===== src/rtl/neuron_scheduler.sv =====
// neuron_scheduler
//   Time-multiplexes NUM_NEURONS logical neurons onto one shared evaluation
//   datapath. A spike volley is latched on the in_valid/in_ready handshake,
//   then one neuron per cycle sums the weights of its active synapses and
//   compares the sum with THRESHOLD. The result vector is held in DONE until
//   the downstream consumes it.
//
//   Macros normally supplied by internal_defines.vh: NUM_SPIKES, WBITS,
//   THRESHOLD (defaults below are used only when the include is absent).
//   Optional feature macro: NEURON_SCHED_WTA_EN -- winner-take-all output,
//   only the firing neuron with the largest sum (lowest index on a tie).
//
// Ports
//   clock, reset            rising-edge clock, synchronous active-high reset
//   in_valid/in_ready       volley handshake; in_spikes is the volley
//   wr_en, wr_neuron,       weight write port, honoured only in IDLE without
//   wr_syn, wr_data         a simultaneous handshake
//   out_valid/out_ready     result handshake; out_spikes bit k = neuron k
//   busy                    high while evaluating or holding a result

`ifndef NUM_SPIKES
`define NUM_SPIKES 8
`endif
`ifndef WBITS
`define WBITS 3
`endif
`ifndef THRESHOLD
`define THRESHOLD 8
`endif

// One synapse lane: gate the weight by its spike bit and widen it to the
// accumulator width.
module neuron_syn_term #(
  parameter int WB   = 3,
  parameter int SUMW = 7
) (
  input  logic            spike,
  input  logic [WB-1:0]   weight,
  output logic [SUMW-1:0] term
);
  assign term = spike ? SUMW'(weight) : '0;
endmodule

module neuron_scheduler #(
  parameter int NUM_NEURONS = 4
) (
  input  logic                             clock,
  input  logic                             reset,
  input  logic                             in_valid,
  input  logic [`NUM_SPIKES-1:0]           in_spikes,
  output logic                             in_ready,
  input  logic                             wr_en,
  input  logic [$clog2(NUM_NEURONS)-1:0]   wr_neuron,
  input  logic [$clog2(`NUM_SPIKES)-1:0]   wr_syn,
  input  logic [`WBITS-1:0]                wr_data,
  output logic                             out_valid,
  output logic [NUM_NEURONS-1:0]           out_spikes,
  input  logic                             out_ready,
  output logic                             busy
);
  localparam int NS   = `NUM_SPIKES;
  localparam int WB   = `WBITS;
  localparam int NW   = $clog2(NUM_NEURONS);
  localparam int SW   = $clog2(NS);
  // Wide enough that NS maximal weights cannot overflow.
  localparam int SUMW = WB + SW + 1;

  localparam logic [1:0] S_IDLE = 2'd0;
  localparam logic [1:0] S_EVAL = 2'd1;
  localparam logic [1:0] S_DONE = 2'd2;

  logic [1:0]                            state;
  logic [NW-1:0]                         cnt;
  logic [NS-1:0]                         spk;
  logic [NUM_NEURONS-1:0]                res;
  logic [NUM_NEURONS-1:0][NS-1:0][WB-1:0] weights;

  logic [NS-1:0][SUMW-1:0] term;
  logic [SUMW-1:0]         sum;
  logic                    fire;
  logic                    hs;
  logic                    wr_ok;
  logic                    last;

  assign in_ready   = (state == S_IDLE);
  assign out_valid  = (state == S_DONE);
  assign busy       = (state != S_IDLE);
  assign out_spikes = out_valid ? res : '0;

  assign hs    = in_valid && in_ready;
  // A handshake in the same cycle takes priority and drops the write.
  assign wr_ok = in_ready && !hs && wr_en && (int'(wr_neuron) < NUM_NEURONS);
  assign last  = (cnt == NW'(NUM_NEURONS - 1));

  for (genvar i = 0; i < NS; i++) begin : g_syn
    neuron_syn_term #(.WB(WB), .SUMW(SUMW)) u_term (
      .spike  (spk[i]),
      .weight (weights[cnt][i]),
      .term   (term[i])
    );
  end

  always_comb begin
    sum = '0;
    for (int i = 0; i < NS; i++) sum = sum + term[i];
  end

  assign fire = (sum >= SUMW'(`THRESHOLD));

`ifdef NEURON_SCHED_WTA_EN
  // Running winner: strict '>' while scanning upward keeps the lowest index
  // on a tie. The next-state values feed the result on the last neuron so
  // winner-take-all costs no extra cycle.
  logic            win_any;
  logic [SUMW-1:0] win_max;
  logic [NW-1:0]   win_idx;
  logic            upd;
  logic            nxt_any;
  logic [NW-1:0]   nxt_idx;

  always_comb begin
    upd     = fire && (!win_any || (sum > win_max));
    nxt_any = win_any || fire;
    nxt_idx = upd ? cnt : win_idx;
  end
`endif

  always_ff @(posedge clock) begin
    if (reset) begin
      state   <= S_IDLE;
      cnt     <= '0;
      spk     <= '0;
      res     <= '0;
      weights <= '0;
`ifdef NEURON_SCHED_WTA_EN
      win_any <= 1'b0;
      win_max <= '0;
      win_idx <= '0;
`endif
    end else begin
      case (state)
        S_IDLE: begin
          if (hs) begin
            spk   <= in_spikes;
            cnt   <= '0;
            res   <= '0;
            state <= S_EVAL;
`ifdef NEURON_SCHED_WTA_EN
            win_any <= 1'b0;
            win_max <= '0;
            win_idx <= '0;
`endif
          end else if (wr_ok) begin
            weights[wr_neuron][wr_syn] <= wr_data;
          end
        end
        S_EVAL: begin
`ifdef NEURON_SCHED_WTA_EN
          win_any <= nxt_any;
          win_idx <= nxt_idx;
          if (upd) win_max <= sum;
          if (last) begin
            res          <= '0;
            res[nxt_idx] <= nxt_any;
          end
`else
          res[cnt] <= fire;
`endif
          cnt <= cnt + 1'b1;
          if (last) state <= S_DONE;
        end
        S_DONE: begin
          if (out_ready) state <= S_IDLE;
        end
        default: state <= S_IDLE;
      endcase
    end
  end

endmodule


===== config.mk =====
export PLATFORM = asap7
export DESIGN_NAME = neuron_scheduler
export DESIGN_NICKNAME = d
export VERILOG_FILES = /design/src/rtl/neuron_scheduler.sv
export SDC_FILE = /design/constraint.sdc
export NUM_CORES = 1
export LEC_CHECK = 0
export ABC_AREA = 1
export BUFFER_PORTS_ARGS = -buffer_cell BUFx2_ASAP7_75t_R
export CORE_ASPECT_RATIO = 0.6
export CORE_UTILIZATION = 50
export CORNER = TC
export CTS_CLUSTER_DIAMETER = 15
export DETAILED_ROUTE_END_ITERATION = 8
export HOLD_SLACK_MARGIN = 3.0
export PLACE_DENSITY = 0.69
export SLEW_MARGIN = 15
export SYNTH_ARGS = -nofsm -noshare
export SYNTH_HDL_FRONTEND = slang
export SYNTH_SLANG_ARGS = --single-unit

===== constraint.sdc =====
# times in ps, capacitances in fF
create_clock -name clock -period 1610 [get_ports clock]
set_clock_uncertainty 20 [all_clocks]
set_input_delay 322 -clock clock [delete_from_list [all_inputs] [get_ports clock]]
set_output_delay 322 -clock clock [all_outputs]
set_load 1 [all_outputs]

Yosys cells after proc, flatten, opt, wreduce, memory -nomap -nowiden

Cells that the tools add are included.

Register bits: 112
Bits in read-only memories: 0
Word-level logic and storage cells: 99
Output and inout bits: 7
Input bits: 21
Bits in writable memories: 0
Memories kept: 0
Latch bits: 0

Multipliers: 0
Bitwise operators: 1
Reductions and logical operators: 14
Shift operators: 0
Add/subtract/negate cells: 8
Divide/modulo/power cells: 0
Order comparisons: 7
Equality and inequality tests: 6
Mux-type cells: 27

Operator list:

| kind                                                               | count |
|---|---|
| bitwise mux 96 bit                                                 | 1 |
| adder 7 bit                                                        | 7 |
| binary-select mux 24 bit (select 2 bit)                            | 1 |
| demux 24 bit (select 2 bit)                                        | 1 |
| two-way mux 24 bit                                                 | 2 |
| two-way mux 3 bit                                                  | 9 |
| demux 3 bit (select 3 bit)                                         | 1 |
| two-way mux 2 bit                                                  | 4 |
| two-way mux 4 bit                                                  | 2 |
| case mux 4 bit (2 select lines)                                    | 1 |
| greater-or-equal comparator 7 x 4 -> 1 bit (second input constant) | 1 |
| logical AND 1 bit                                                  | 6 |
| < comparator 2 x 3 -> 1 bit (second input constant)                | 2 |
| case mux 2 bit (3 select lines)                                    | 1 |
| AND reduction 3 bit                                                | 2 |
| bitwise mux 4 bit                                                  | 1 |
| equality test 2 bit (second input constant)                        | 2 |
| greater-or-equal comparator 2 x 1 -> 1 bit (second input constant) | 2 |
| < comparator 3 x 4 -> 1 bit (second input constant)                | 1 |
| inequality test 2 x 1 -> 1 bit (second input constant)             | 2 |
| case mux 2 bit (2 select lines)                                    | 1 |
| AND reduction 2 bit                                                | 2 |
| nonzero test 2 bit                                                 | 2 |
| greater-or-equal comparator 3 x 1 -> 1 bit (second input constant) | 1 |
| other kinds (8)                                                    | 8 |

Depth between registers and ports, before layout

Gate-level depths: netlist (run 1).

Depth after elaboration: 13
Mapped depth: 20
Depth with buffers taken out: 16

Cells and area by module

From an unflattened synthesis (run 1), not the netlist that was laid out.

Cells, all modules: 807
Area total of the unflattened synthesis: 98.794 sq um

Modules (own cells, without submodules):

| module           | cells each | area each (sq um) | seq. area each (sq um) | instances |
|---|---|---|---|---|
| neuron_scheduler | 743        | 94.012            | 32.659                 | 1 |
| neuron_syn_term  | 8          | 0.598             | 0.000                  | 8 |

Worst setup path after synthesis (run 1)

OpenSTA, ideal clock, no wires.

Path type: register -> register
Start: reg cnt[0]
End: reg res[0]
Data arrival time: 577.7 ps
Setup time: 20.9 ps
Required time: 1,569.1 ps
Period minus slack after synthesis: 618.7 ps
Buffers on the path: 4
Path slack: 991.3 ps
Stages on the path, launching flop included: 21
Path through: DFFHQNx1 -> BUFx12f -> BUFx4f -> BUFx2 -> BUFx2 -> AOI21x1 -> INVx1 -> AO21x1 -> AOI21x1 -> FAx1 -> INVx1 -> FAx1 -> FAx1 -> OAI21x1 -> NOR3x1 -> NOR3x1 -> NAND2x2 -> NOR2x2 -> NAND2x2 -> OAI21x1 -> AOI21x1

Cells in the longest elaborated chain, start to end: 13
Elaborated cells on any way between the ends: 25
Classes of those cells: add/sub: 7; order compare: 3; mux: 14; reduce/logical: 1

Ends and longest elaborated chain:

| item                                       | RTL line | source |
|---|---|---|
| start, declared                            | 73       | `logic [NW-1:0] cnt;` |
| start signal, assigned                     | 169      | `cnt <= cnt + 1'b1;` |
| binary-select mux 24 bit (select 2 bit)    | 98       | `.weight (weights[cnt][i]),` |
| two-way mux 24 bit (implied by the code)   | 98       |  |
| two-way mux 3 bit                          | 41       | `assign term = spike ? SUMW'(weight) : '0;` |
| adder 7 bit (7 in a row)                   | 105      | `for (int i = 0; i < NS; i++) sum = sum + term[i];` |
| greater-or-equal comparator 7 x 4 -> 1 bit | 108      | `` assign fire = (sum >= SUMW'(`THRESHOLD)); `` |
| bitwise mux 4 bit *                        | 167      | `res[cnt] <= fire;` |
| case mux 4 bit (2 select lines) *          | 141      | `case (state)` |
| end signal, assigned by index              | 167      |  |
| end, declared                              | 75       | `logic [NUM_NEURONS-1:0] res;` |

Mark *: on every way between the ends. The rest lies on a longest branch, timed or not. The select of a mux whose other input is x is not followed.
A chain may end at the register's enable or synchronous reset.

Worst setup path in the final report (run 1)

Start: reg cnt[0]
End: reg res[2]

Same word-level chain as after synthesis.

==> metrics.txt, run 1 <==
status complete, no violations; setup slack, reg-to-reg 853 ps; PwrDens 1640 mW/mm^2; Net Count, Synth 726; largest net degree at the start of global routing 60; Fin Hold WS 48.5 ps; all-layer global routing usage 10.3%; Layout area overhead 3.47%; CP required 1646 ps; area share of the largest cell type after synthesis 36.3%; Initial Util 50.8%; via count 6314; WL M3 861 um; cells after synthesis 698; VDD IR max 0.614 mV; Detailed Route WL 2.00 mm; Final TNS setup 0 ps; Hold WC Path Type flop to flop; Fmax achieved 1.32 GHz; first-pass GRT wire length 3.04 mm; Worst-path clk slew 34 ps; crit-path max FO 36; Hold Path Stages 2; reg2reg path depth 17; Ports 28; total of warnings raised by yosys 1; Final period util 47.0%; worst slew pin tran 183 ps; Synth Register Bits 112; dpl ws 876 ps; Max Cap Viol 0; relative slew slack 42.9%; die width 19.3 um; clk root buf BUFx4; antenna cells 0; post-CTS setup buffers 0; hold_buf cts 0; die span in y 12.4 um; Crit. End Element flop; Slew Viols, Final 0; minimum clock period 757 ps; top post-synthesis cells by area DFFHQNx1, NAND2x1, OA211x2, AOI21x1, OAI21x1; drt drc 0; Synth Cell Area 90.0 um^2; nets 725; Via density 8.12; Final Hold Fails 0; Rows 38; TritonRoute pass-1 iters 4; Synth cell types 34; RSZ-0062 raised after global routing false; Longest Clk Path Bufs 2; commonest cells after routing, fill and taps aside NAND2x1, DFFHQNx1, OA211x2; antenna-violating nets left 0; share of layout cells above drive strength 1 28.8%; design area 93.1 um^2; PnR worst setup slack 853 ps; CTS tree built; WL M4 228 um; Leak 86.6 nW; gpl congestion 0.604; clock sinks 112; WS Path Type flop to flop; Clock Latency Late Sink 72 ps; Resize count post-CTS 0; CTS Buf Count 9; Placeable Area 177 um^2; crit path DAT 794 ps; grt total ovfl 0; commonest non-fill, non-tap cell in the layout NAND2x1; vias in the first global route 5513; hpwl dp 1.43 mm; DRT M2 WL 883 um; leading area contributor after synthesis DFFHQNx1; IO Port Bufs 27; routed length per instance 2.57 um; Seq/Total Area, Yosys 36.3%; DR iter-0 viols 187; total die area 239 um^2; H-Tree Depth 3; mean post-synth cell area 0.129 um^2; Worst setup SP type flop; final setup fails 0; dpl cell area 90.6 um^2
==> cells in the mapped netlist <==
cell type,count
AND2x2,8
AND2x4,1
AND3x1,21
AO21x1,16
AO22x1,1
AOI211x1,1
AOI21x1,55
AOI22x1,5
BUFx12f,2
BUFx2,33
BUFx3,1
BUFx4f,2
BUFx6f,4
DFFHQNx1,112
FAx1,7
INVx1,71
INVx2,5
INVx3,1
INVx5,1
NAND2x1,146
NAND2x2,5
NAND3x1,2
NOR2x1,13
NOR2x2,4
NOR3x1,2
OA211x2,107
OA21x2,7
OA22x2,12
OAI21x1,28
OAI22x1,8
OR2x2,2
OR3x1,12
XNOR2x2,1
XOR2x1,2
==> worst paths after layout <==
kind,start,endpoint
max reg2reg,cnt[0],res[2]
max,cnt[0],res[2]
min,res[0],res[0]
min reg2reg,res[0],res[0]
==> metrics by stage <==
step | total power, W | utilization [%] | std cells
4_1_cts | 0.000152 | 52.5 | 778
5_1_grt | 0.000156 | 52.5 | 778
2_1_floorplan | 0.000100 | - | 698
3_5_place_dp | 0.000102 | 51.1 | 762
6_report | 0.000152 | 52.5 | 778
3_3_place_gp | 0.000102 | 51.1 | 762
==> logic make-up after synthesis <==
kind of cell / synth area share, %
AO/OA/AOI/OAI: 31.4
XOR/XNOR: 0.567
adder cells (fa/ha/maj): 1.59
buffers and inverters: 8.23
flip-flops: 36.3
AND/OR/NAND/NOR: 22.0
==> metal layers <==
layer | GRT usage, % | vias up | share of wire [%]
M3 | 17.8 | 387 | 43
M4 | 3.29 | 50 | 11
M2 | 28.3 | 3507 | 44
M7 | 0 | - | 0
M6 | 0 | 0 | 0
M1 | - | 2370 | -
M5 | 1.33 | 0 | 1.2
==> final cells by class <==
type,instances,area [um^2]
timing repair buffer,30,2.23
clock buffer,11,1.79
fill,857,84.2
inverter,78,3.59
tap,76,2.22
clock inverter,5,0.685
sequential,112,32.7
multi-input combinational,466,49.9
==> power by group <==
| part | leakage [nW] | internal (W) | switching, W |
|---|---|---|---|
| sequential | 24.6 | 0.0000831 | 0.00000151 |
| clock | 3.08 | 0.0000243 | 0.0000301 |
| combinational | 58.9 | 0.00000398 | 0.00000940 |
==> registers in the layout (all words and copies together), names as in the netlist <==
| register | cells |
|---|---|
| state | 2 |
| res | 4 |
| cnt | 2 |
| spk | 8 |
| weights | 96 |
==> worst max-delay path: stages, from the launching register on <==
cell and delay, ps:
DFFHQNx2 82, BUFx3 61, INVx5 52, NAND2x2 67, OA22x2 45, AOI21x1 14, FAx1 70, INVx1 18
FAx1 65, FAx1 61, OAI21x1 24, NOR3x1 19, NOR3x1 21, NAND2x2 16, NOR2x2 14, NAND2x2 19
OAI21x1 14, AOI21x1 14
Note: power is estimated with default switching activity, not from simulation.
==> run 2, diff against run 1 <==
==> constraint.sdc (replaced) <==
# times in ps, capacitances in fF
create_clock -name clock -period 730 [get_ports clock]
set_clock_uncertainty 20 [all_clocks]
set_input_delay 146 -clock clock [delete_from_list [all_inputs] [get_ports clock]]
set_output_delay 146 -clock clock [all_outputs]
set_load 1 [all_outputs]
==> metrics.txt, run 2 (synthesized netlist as in run 1, its figures left out) <==
PwrDens 3620 mW/mm^2; Hold WC Path Type flop to flop; CTS tree built; reg2reg end res[0]; commonest cells after routing, fill and taps aside NAND2x1, DFFHQNx1, OA211x2; worst slew pin tran 246 ps; Slew Viols, Final 0; final-layout fill cell count 840; post-CTS setup buffers 0; DR iter-0 viols 207; IO Port Bufs 27; max reg flops 96; CP required 765 ps; grt total ovfl 0; vias in the first global route 5539; Fmax achieved 1.56 GHz; CTS Buf Count 9; hold_buf cts 0; WS Path Type flop to flop; antenna cells 0; Initial Util 50.8%; TritonRoute pass-1 iters 5; Ports 28; Layout area overhead 3.68%; worst r2r src cnt[1]; nets 726; Crit. End Element flop; hpwl dp 1.43 mm; Final Hold Fails 0; Placeable Area 177 um^2; routed length per instance 2.55 um; reg2reg path depth 15; clk root buf BUFx4; drt drc 0; gpl congestion 0.604; largest net degree at the start of global routing 82; Detailed Route WL 1.99 mm; Resize count post-CTS 0; Via density 8.05; Final Power 0.000338 W; clock sinks 112; all-layer global routing usage 10.3%; Largest regs weights: 96 flops, spk: 8 flops, res: 4 flops; Hold Path Stages 2; VDD IR max 1.58 mV; die width 19.3 um; min-delay src res[3]; RSZ-0062 raised after global routing false; first-pass GRT wire length 3.06 mm; Worst Hold End res[3]; status complete, no violations; largest reg by FF count weights; via count 6268; antenna-violating nets left 0; Clock Latency Late Sink 72 ps; crit-path max FO 20; Final period util 87.6%; minimum clock period 640 ps; Final TNS setup 0 ps; H-Tree Depth 3; Leak 87.1 nW; relative slew slack 23.2%; share of layout cells above drive strength 1 28.9%; die span in y 12.4 um; Max Cap Viol 0; Worst-path clk slew 36 ps; crit path DAT 675 ps; total die area 239 um^2; commonest non-fill, non-tap cell in the layout NAND2x1; Worst setup SP type flop; setup slack, reg-to-reg 90 ps; final setup fails 0; Longest Clk Path Bufs 2; Rows 38
[run 2: changes by cell type in the layout (fill, tap and decap cells not counted), sizes merged]
cell,change
BUF,+2
INV,-1
[run 2: how the worst max path moves through the flow]
stage	start	end	slack [ps]	cells past startpoint
after floorplan	cnt[0]	res[0]	111	20
after global placement	cnt[1]	res[3]	116	15
after detailed placement	cnt[1]	res[0]	101	15
after CTS	cnt[1]	res[0]	96	15
after global routing	cnt[1]	res[1]	67	15
final	cnt[1]	res[0]	90	15
[run 2: area by class of cell]
type / count / area [um^2] / share of cell area, %
clock buffer: 12 / 1.91 / 2.05
clock inverter: 4 / 0.612 / 0.656
inverter: 78 / 3.59 / 3.84
multi-input combinational: 466 / 49.9 / 53.5
sequential: 112 / 32.7 / 35.0
tap: 76 / 2.22 / 2.38
timing repair buffer: 31 / 2.38 / 2.55
[run 2: layer usage]
metal	global-route usage (%)	wire [um]
M2	27.9	904
M3	17.5	828
M4	4.06	225
M7	0	0
M6	0	0
M5	1.40	26
[run 2: report_power, final]
part	switching, W	internal (W)	leakage [nW]
Combinational	0.0000206	0.00000892	59.3
Sequential	0.00000351	0.000183	24.6
Clock	0.0000654	0.0000559	3.21
[run 2: per-stage QoR]
stage	cells	util, %	instance area (um^2)	setup WS [ps]	hold slack [ps]
CTS	779	52.6	93.3	96.4	48.7
detailed placement	763	51.2	90.8	101	48.1
floorplan	698	-	90.0	111	44.9
global placement	763	51.2	90.8	116	47.9
global route	779	52.6	93.3	66.9	52.3
finish	779	52.6	93.3	90.2	48.2
[run 2: critical path, cell delays in order, from the launching register on]
cell and delay, ps:
DFFHQNx1 100, NAND2x2 78, OA22x2 44, AOI21x1 14, FAx1 72, INVx1 18, FAx1 67, FAx1 62
OAI21x1 24, NOR3x1 20, NOR3x1 21, NAND2x2 16, NOR2x2 14, NAND2x2 19, OAI21x1 14, AOI21x1 14
==> run 3, diff against run 2 <==
--- a/config.mk
+++ b/config.mk
@@ -8,12 +8,11 @@
 export ABC_AREA = 1
 export BUFFER_PORTS_ARGS = -buffer_cell BUFx2_ASAP7_75t_R
 export CORE_ASPECT_RATIO = 0.6
-export CORE_UTILIZATION = 50
+export CORE_UTILIZATION = 40
 export CORNER = TC
 export CTS_CLUSTER_DIAMETER = 15
 export DETAILED_ROUTE_END_ITERATION = 8
 export HOLD_SLACK_MARGIN = 3.0
-export PLACE_DENSITY = 0.69
 export SLEW_MARGIN = 15
 export SYNTH_ARGS = -nofsm -noshare
 export SYNTH_HDL_FRONTEND = slang
==> metrics.txt, run 3 (synthesized netlist as in run 1, its figures left out) <==
status complete, no violations; Slew Viols, Final 0; Hold WC Path Type flop to flop; DR iter-0 viols 214; final setup fails 0; die width 21.4 um; all-layer global routing usage 8.67%; CP max-delay cell DFFHQNx2; max reg flops 96; Longest Clk Path Bufs 2; PnR worst setup slack 84.4 ps; Final Hold Fails 0; PwrDens 3520 mW/mm^2; drt drc 0; worst slew pin tran 174 ps; largest net degree at the start of global routing 60; VDD IR max 1.92 mV; Placeable Area 219 um^2; Final TNS setup 0 ps; antenna-violating nets left 0; design area 93.0 um^2; Resize count post-CTS 0; Worst-path clk slew 33 ps; clk root buf BUFx4; Hold Path Stages 2; TritonRoute pass-1 iters 4; Leak 86.4 nW; clock sinks 112; Detailed Route WL 2.04 mm; Ports 28; CP required 766 ps; post-CTS setup buffers 0; min-delay src res[3]; Largest regs weights: 96 flops, spk: 8 flops, res: 4 flops; setup slack, reg-to-reg 84 ps; crit path buf inv count 3; commonest non-fill, non-tap cell in the layout NAND2x1; dpl ws 95.0 ps; dpl cell area 91.0 um^2; Fin Hold WS 47.5 ps; hold_buf cts 0; Max Cap Viol 0; Fmax achieved 1.55 GHz; Worst Hold End res[3]; routed length per instance 2.59 um; Final period util 88.4%; reg2reg path depth 17; CP top delay family adder cells; crit path DAT 682 ps; minimum clock period 646 ps; worst path cell trace BUFx3, AOI21x1, INVx1, AO21x1, AOI21x1, FAx1, INVx1, FAx1, FAx1, OAI21x1, NOR3x1, NOR3x1, NAND2x2, NOR2x2, NAND2x2, OAI21x1, AOI21x1; gpl congestion 0.598; Worst setup SP type flop; Via density 8.04; RSZ-0062 raised after global routing false; Crit. End Element flop; die span in y 13.6 um; vias in the first global route 5529; Initial Util 41.1%; Crit path largest cell delay 81 ps; H-Tree Depth 3; CTS tree built; CTS Buf Count 9; first-pass GRT wire length 3.07 mm; relative slew slack 45.6%; hpwl dp 1.47 mm; share of layout cells above drive strength 1 28.9%; Rows 42; largest reg by FF count weights; WS Path Type flop to flop; nets 726; grt total ovfl 0; via count 6328; antenna cells 0; crit-path max FO 40; Layout area overhead 3.35%; total die area 291 um^2; reg2reg end res[1]; IO Port Bufs 27; worst r2r src cnt[0]; Clock Latency Late Sink 71 ps; commonest cells after routing, fill and taps aside NAND2x1, DFFHQNx1, OA211x2; Final Util 42.4%
-- run 3: cell types whose count changed in the layout (fill, tap and decap cells not counted), sizes merged --
cell     change
INV          -3
CKINVDC      -1
BUF          +4
-- run 3: how the worst max path moves through the flow --
stage | startpoint | to | cells past startpoint
after global placement | cnt[0] | res[3] | 17
after detailed placement | cnt[0] | res[2] | 17
after floorplan | cnt[0] | res[0] | 20
after global routing | cnt[0] | res[1] | 17
after CTS | cnt[0] | res[2] | 17
final | cnt[0] | res[1] | 17
-- run 3: worst min-delay path, delay by kind of cell (launching register included) --
family,cells,cell delay [ps]
and+or+nand+nor,1,19
DFF,1,56
AOI/OAI and AO/OA,1,9
-- run 3: power breakdown --
| part | total, W | internal (W) | switching (W) |
|---|---|---|---|
| Combinational | 0.0000298 | 0.00000880 | 0.0000210 |
| Clock | 0.000111 | 0.0000518 | 0.0000595 |
| Sequential | 0.000187 | 0.000183 | 0.00000333 |
-- run 3: final cells by class --
| class | count | area, um^2 |
|---|---|---|
| Sequential cell | 112 | 32.7 |
| Inverter | 78 | 3.59 |
| Tap cell | 84 | 2.45 |
| Clock buffer | 16 | 2.06 |
| Timing Repair Buffer | 31 | 2.32 |
| Fill cell | 1043 | 126 |
| Multi-Input combinational cell | 466 | 49.9 |
-- run 3: metrics by stage --
| step | power (W) | instances |
|---|---|---|
| finish | 0.000328 | 787 |
| global route | 0.000335 | 787 |
| CTS | 0.000328 | 787 |
| detailed placement | 0.000225 | 771 |
| global placement | 0.000224 | 771 |
| floorplan | 0.000221 | 698 |
-- run 3: routing by layer --
layer,vias to the layer above,track usage [%],wire [um]
M5,0,1.35,30
M2,3521,23.1,941
M6,0,0,0
M1,2372,-,-
M4,44,3.64,222
M3,391,14.4,847
M7,-,0,0
